`src/rtl/sweep_monitor_pkg.sv`:
```
// Shared types and constants for the bounce-counter sweep monitor.
//   state_t  : monitor FSM state encoding
//   DIR_UP / DIR_DOWN : meaning of the upstream direction flag
package sweep_monitor_pkg;

  typedef enum logic [1:0] {
    IDLE  = 2'd0,
    UP    = 2'd1,
    DOWN  = 2'd2,
    FAULT = 2'd3
  } state_t;

  localparam logic DIR_UP   = 1'b0;
  localparam logic DIR_DOWN = 1'b1;

endpackage

```
`src/rtl/sat_counter.sv`:
```
// Saturating up-counter with asynchronous active-low reset.
//   clk   : rising-edge clock
//   reset : asynchronous active-low reset (count -> 0)
//   clr   : synchronous clear (count -> 0), highest synchronous priority
//   inc   : count up by one unless already at MAX_VAL
//   zero  : synchronous restart at 0 (priority over inc)
//   q     : current count
module sat_counter #(
  parameter int           W       = 8,
  parameter logic [W-1:0] MAX_VAL = '1
) (
  input  logic         clk,
  input  logic         reset,
  input  logic         clr,
  input  logic         inc,
  input  logic         zero,
  output logic [W-1:0] q
);

  logic [W-1:0] cnt_d, cnt_q;

  always_comb begin
    cnt_d = cnt_q;
    if (clr || zero)
      cnt_d = '0;
    else if (inc && (cnt_q != MAX_VAL))
      cnt_d = cnt_q + 1'b1;
  end

  always_ff @(posedge clk or negedge reset) begin
    if (!reset) cnt_q <= '0;
    else        cnt_q <= cnt_d;
  end

  assign q = cnt_q;

endmodule

```
`src/rtl/sweep_monitor.sv`:
```
// Checks the sample stream of an up/down bounce counter: every step must be
// +-1 in the current direction, or a turnaround at an end point. Reports
// turnarounds, counts completed sweeps, flags faults and indicates lock once
// LOCK_N consecutive legal steps were seen.
//   clk, reset (async active-low), clr (sync clear)
//   smp_valid, cnt_in[W], dir_in      : upstream sample
//   state_o, locked, turn_top, turn_bot, sweep_cnt[CW], err, err_cnt[CW],
//   last_cnt[W]                       : registered status outputs
module sweep_monitor
  import sweep_monitor_pkg::*;
#(
  parameter int W      = 4,
  parameter int CW     = 8,
  parameter int LOCK_N = 4
) (
  input  logic          clk,
  input  logic          reset,
  input  logic          clr,
  input  logic          smp_valid,
  input  logic [W-1:0]  cnt_in,
  input  logic          dir_in,
  output logic [1:0]    state_o,
  output logic          locked,
  output logic          turn_top,
  output logic          turn_bot,
  output logic [CW-1:0] sweep_cnt,
  output logic          err,
  output logic [CW-1:0] err_cnt,
  output logic [W-1:0]  last_cnt
);

  localparam logic [W-1:0]  ONE     = W'(1);
  localparam logic [W-1:0]  MINUS1  = '1;
  localparam logic [W-1:0]  MAXV    = '1;
  localparam logic [CW-1:0] LOCK_CW = CW'(LOCK_N);

  state_t        state_d, state_q;
  logic [W-1:0]  last_cnt_d, last_cnt_q;
  logic          locked_d, locked_q;
  logic          turn_top_d, turn_top_q;
  logic          turn_bot_d, turn_bot_q;
  logic          err_d, err_q;
  logic [CW-1:0] run_cnt, run_next;
  logic [W-1:0]  delta;
  logic          legal, illegal, seed, bot_evt;

  // Modulo-2^W difference, so MAX->0 shows as +1 and 0->MAX as -1.
  assign delta    = cnt_in - last_cnt_q;
  assign run_next = (run_cnt >= LOCK_CW) ? LOCK_CW : run_cnt + 1'b1;

  always_comb begin
    state_d    = state_q;
    last_cnt_d = last_cnt_q;
    locked_d   = locked_q;
    turn_top_d = 1'b0;
    turn_bot_d = 1'b0;
    err_d      = err_q;
    legal      = 1'b0;
    illegal    = 1'b0;
    seed       = 1'b0;
    bot_evt    = 1'b0;
    if (smp_valid) begin
      unique case (state_q)
        IDLE, FAULT: begin
          seed       = 1'b1;
          last_cnt_d = cnt_in;
          state_d    = (dir_in == DIR_DOWN) ? DOWN : UP;
        end
        UP: begin
          if (delta == ONE && last_cnt_q != MAXV) begin
            legal = 1'b1;
          end else if (last_cnt_q == MAXV && delta == MINUS1) begin
            legal      = 1'b1;
            turn_top_d = 1'b1;
            state_d    = DOWN;
          end else begin
            illegal = 1'b1;
          end
        end
        DOWN: begin
          if (delta == MINUS1 && last_cnt_q != '0) begin
            legal = 1'b1;
          end else if (last_cnt_q == '0 && delta == ONE) begin
            legal      = 1'b1;
            turn_bot_d = 1'b1;
            bot_evt    = 1'b1;
            state_d    = UP;
          end else begin
            illegal = 1'b1;
          end
        end
        default: state_d = IDLE;
      endcase
      if (legal) begin
        last_cnt_d = cnt_in;
        locked_d   = (run_next == LOCK_CW);
      end
      if (illegal) begin
        state_d    = FAULT;
        err_d      = 1'b1;
        locked_d   = 1'b0;
        last_cnt_d = cnt_in;
      end
    end
    if (clr) begin
      state_d    = IDLE;
      last_cnt_d = '0;
      locked_d   = 1'b0;
      turn_top_d = 1'b0;
      turn_bot_d = 1'b0;
      err_d      = 1'b0;
    end
  end

  always_ff @(posedge clk or negedge reset) begin
    if (!reset) begin
      state_q    <= IDLE;
      last_cnt_q <= '0;
      locked_q   <= 1'b0;
      turn_top_q <= 1'b0;
      turn_bot_q <= 1'b0;
      err_q      <= 1'b0;
    end else begin
      state_q    <= state_d;
      last_cnt_q <= last_cnt_d;
      locked_q   <= locked_d;
      turn_top_q <= turn_top_d;
      turn_bot_q <= turn_bot_d;
      err_q      <= err_d;
    end
  end

  sat_counter #(.W(CW)) u_sweep_cnt (
    .clk(clk), .reset(reset), .clr(clr), .inc(bot_evt), .zero(1'b0), .q(sweep_cnt)
  );

  sat_counter #(.W(CW)) u_err_cnt (
    .clk(clk), .reset(reset), .clr(clr), .inc(illegal), .zero(1'b0), .q(err_cnt)
  );

  // Consecutive legal steps, parked at LOCK_N once lock is reached.
  sat_counter #(.W(CW), .MAX_VAL(LOCK_CW)) u_run_cnt (
    .clk(clk), .reset(reset), .clr(clr), .inc(legal), .zero(illegal | seed), .q(run_cnt)
  );

  assign state_o  = state_q;
  assign locked   = locked_q;
  assign turn_top = turn_top_q;
  assign turn_bot = turn_bot_q;
  assign err      = err_q;
  assign last_cnt = last_cnt_q;

endmodule

```
`config.mk`:
```
export PLATFORM = ihp-sg13g2
export DESIGN_NAME = sweep_monitor
export DESIGN_NICKNAME = d
export VERILOG_FILES = /design/src/rtl/sweep_monitor_pkg.sv /design/src/rtl/sat_counter.sv /design/src/rtl/sweep_monitor.sv
export SDC_FILE = /design/constraint.sdc
export NUM_CORES = 1
export LEC_CHECK = 0
export ABC_AREA = 1
export BUFFER_PORTS_ARGS = -buffer_cell sg13g2_buf_2
export CAP_MARGIN = 20
export CORE_MARGIN = 35
export CORE_UTILIZATION = 60
export DETAILED_ROUTE_END_ITERATION = 10
export GPL_TIMING_DRIVEN = 1
export HOLD_SLACK_MARGIN = 0.08
export PLACE_DENSITY = 0.81
export SYNTH_ARGS = -nofsm -noshare
export SYNTH_HDL_FRONTEND = slang
export SYNTH_SLANG_ARGS = --single-unit
```
`constraint.sdc`:
```
create_clock -name clk -period 2.6 [get_ports clk]
set_clock_uncertainty 0.15 [all_clocks]
set_input_delay 0.39 -clock clk [delete_from_list [all_inputs] [get_ports clk]]
set_output_delay 0.39 -clock clk [all_outputs]
set_load 0.05 [all_outputs]
```
==> impl_metrics.json <==
{
  "pwr-share-clk_pct": 22.7,
  "synthSimpleGateAreaFrac_pct": 39.1,
  "dr.pass1.iters": 4,
  "rsz0062_at_grt": "no",
  "grt_use_total_pct": 4.40,
  "worstHoldPathCells": 2,
  "crit_arrival_ns": 1.80,
  "worstReg2RegStart": "last_cnt[0]",
  "die_h_um": 149,
  "antenna_found_initial": 0,
  "switching_share_pct": 22.1,
  "timing.final.crit_share_pct": 70.9,
  "start_util_pct": 62.7,
  "p_switching_uw": 260,
  "drc": 0,
  "cp_max_fo": 8,
  "status": "complete, no violations",
  "synth_top_area_share_pct": 44.7,
  "path_class": "flop to flop",
  "syn-cell-area_mm2": 0.00373,
  "hold_slack_ns": 0.138,
  "endpoint_kind": "flop",
  "placed_cell_area_mm2": 0.00403,
  "ir_worst_vdd_mv": 3.00,
  "ff2ff_setup_slack_ns": 0.76,
  "dr_wl_metal4_um": 219,
  "postCtsResizedCells": 0,
  "yosys-top-cells-area": "dfrbpq_1 45%, nand2_1 12%, nor2_1 7.4%, inv_1 5.8%, nand3_1 5.8%",
  "ios": 35,
  "worst_slew_pin_slew_ns": 0.284,
  "port_buffers": 34,
  "dr_wl_metal3_um": 2970,
  "dieArea_mm2": 0.0222,
  "clk_path_buf_depth": 2,
  "grt-ovfl-total": 0,
  "fin_area_mm2": 0.00420,
  "seqPwrFrac_pct": 63.5,
  "routed_via_density": 5.66,
  "p_comb_share_pct": 13.8,
  "routabilityCongestion": 0.489,
  "final_cell_mix": "62 x nand2_1, 46 x inv_1, 38 x nor2_1",
  "finalHoldViolations": 0,
  "setup_viol": 0,
  "synth_nets": 292,
  "cts_tree": "done",
  "taps": 0,
  "crit_required_ns": 2.56,
  "hold_start": "locked",
  "slew_headroom_pct": 88.7,
  "fillCellCount": 319,
  "diodes": 0,
  "p_per_area_mw_per_mm2": 280,
  "drt_iter0_markers": 88,
  "cts_buffers": 9,
  "synth_comb_area_leader": "simple AND/OR/NAND/NOR gates",
  "clk_pin_slew_ns": 0.04,
  "synthToLayoutAreaGrowth_pct": 12.6,
  "synth-seq-cells": 34,
  "wl_per_cell_um": 20.8,
  "syn_inst": 283,
  "min_path_type": "flop to flop",
  "dr_total_vias": 1907,
  "total_power_uw": 1170,
  "fin_nets": 342,
  "synth_top_cell_by_area": "dfrbpq_1",
  "drv_fanout": 0,
  "fp-row-count": 20,
  "grt_pass1_vias": 1831,
  "htree_num_levels": 3,
  "drive_above_1_share_pct": 16.9,
  "worstReg2RegEnd": "u_run_cnt.q[7]",
  "grt_max_degree": 9,
  "synth-compound-area-share_pct": 4.53,
  "avgSynthCellArea_um2": 13.2,
  "p_leak_uw": 0.123,
  "reg2reg_depth": 14,
  "wl_metal2_um": 3800,
  "post-dp-hpwl_um": 5640,
  "start_kind": "flop",
  "slew_viol_final": 0,
  "maxCapViolCount": 0,
  "wirelength_um": 7000,
  "hold_end": "locked",
  "die_x_um": 149,
  "drtAntennaViolNets": 0,
  "ys_seq_area_share_pct": 44.7,
  "synth-xor-area-share_pct": 3.11,
  "cts_sinks": 34,
  "synth.area.mux_share_pct": 0,
  "clk_latency_ns": 0.22,
  "hold_buffers": 0,
  "setup_tns_ns": 0,
  "post-cts-setup-buffers": 0,
  "synth_cell_types": 25,
  "placeableCoreArea_mm2": 0.00595,
  "grt_pass1_wl_um": 11100,
  "fin_crit_ns": 1.84,
  "internal_power_uw": 914,
  "cts-root-buf": "buf_4",
  "timing.fmax_mhz": 543,
  "final_common_cell": "nand2_1",
  "yosysWarnings": 1
}
==> kinds of logic (layout without fill, tap and decap cells) <==
| group | Yosys count | in the layout |
|---|---|---|
| AOI/OAI and AO/OA | 18 | 18 |
| xor gates and xnor gates | 8 | 8 |
| buffers and inverters | 48 | 102 |
| DFF | 34 | 34 |
| and+or+nand+nor | 175 | 175 |
==> per-stage QoR <==
step / std cells / utilization (%) / worst slack (ns)
4_1_cts: 337 / 70.5 / 0.763
5_1_grt: 337 / 70.5 / 0.577
2_1_floorplan: 283 / - / 0.906
3_5_place_dp: 322 / 67.8 / 0.600
6_report: 337 / 70.5 / 0.758
3_3_place_gp: 322 / 67.8 / 0.676
==> critical path, stage by stage, from the launching register on <==
cell and delay, ns:
dfrbpq_1 0.26, nand2_2 0.11, a21oi_2 0.10, xnor2_1 0.13, inv_1 0.06, nor2_2 0.06, nand3_1 0.19, nand2_1 0.08
nand2_1 0.08, nand2_2 0.07, buf_1 0.16, nand3_1 0.13, nand2_1 0.05, nand2_1 0.05, nor2b_1 0.05
==> layout make-up <==
type / count / area [um2] / share of cell area, %
inverter: 43 / 243 / 5.79
timing repair buffer: 44 / 381 / 9.08
sequential: 34 / 1670 / 39.7
clock inverter: 6 / 32.7 / 0.778
multi-input combinational: 201 / 1740 / 41.5
clock buffer: 9 / 131 / 3.11
==> power groups by stage <==
stage,Clock [uW],Combinational [uW],Sequential [uW]
final,266,162,746
after global routing,295,179,748
after CTS,271,164,746
after detailed placement,0,163,755
after global placement,0,160,754
after floorplan,0,85.0,787
==> synthesized netlist by cell type <==
library cell / number
xnor2_1: 7
nor2b_1: 8
inv_1: 40
nand3b_1: 1
a21oi_1: 12
o21ai_1: 5
nor2_1: 38
nor3_2: 2
nand4_1: 9
a21oi_2: 1
buf_4: 1
nand2_2: 7
xor2_1: 1
nor4_1: 2
inv_4: 1
nand2b_1: 3
dfrbpq_1: 34
and2_1: 1
nor3_1: 17
nand3_1: 24
nand2_1: 62
inv_2: 2
buf_8: 2
buf_1: 2
nor2_2: 1
==> sequential cells by signal, summed over array words and instances (netlist names) <==
name and count:
turn_top 1, locked 1, turn_bot 1, u_run_cnt.q 8, last_cnt 4, err 1
state_o 2, u_err_cnt.q 8, u_sweep_cnt.q 8
==> metal layers <==
metal   global-route usage, %  vias to the layer above  share of wire, %
Metal5                      0                        -              0.11
Metal1                      -                     1032                 -
Metal4                      0                        2               3.1
Metal3                   6.64                       37                42
Metal2                   11.5                      836                54
==> how the worst max path moves through the flow <==
stage	startpoint	to	slack, ns
floorplan	last_cnt[1]	u_err_cnt.q[0]	0.91
global placement	cnt_in[0]	u_run_cnt.q[7]	0.68
detailed placement	cnt_in[0]	u_err_cnt.q[3]	0.60
CTS	last_cnt[0]	u_run_cnt.q[7]	0.76
global route	last_cnt[0]	u_err_cnt.q[5]	0.58
finish	last_cnt[0]	u_run_cnt.q[7]	0.76
Note: power is estimated with default switching activity, not from simulation.
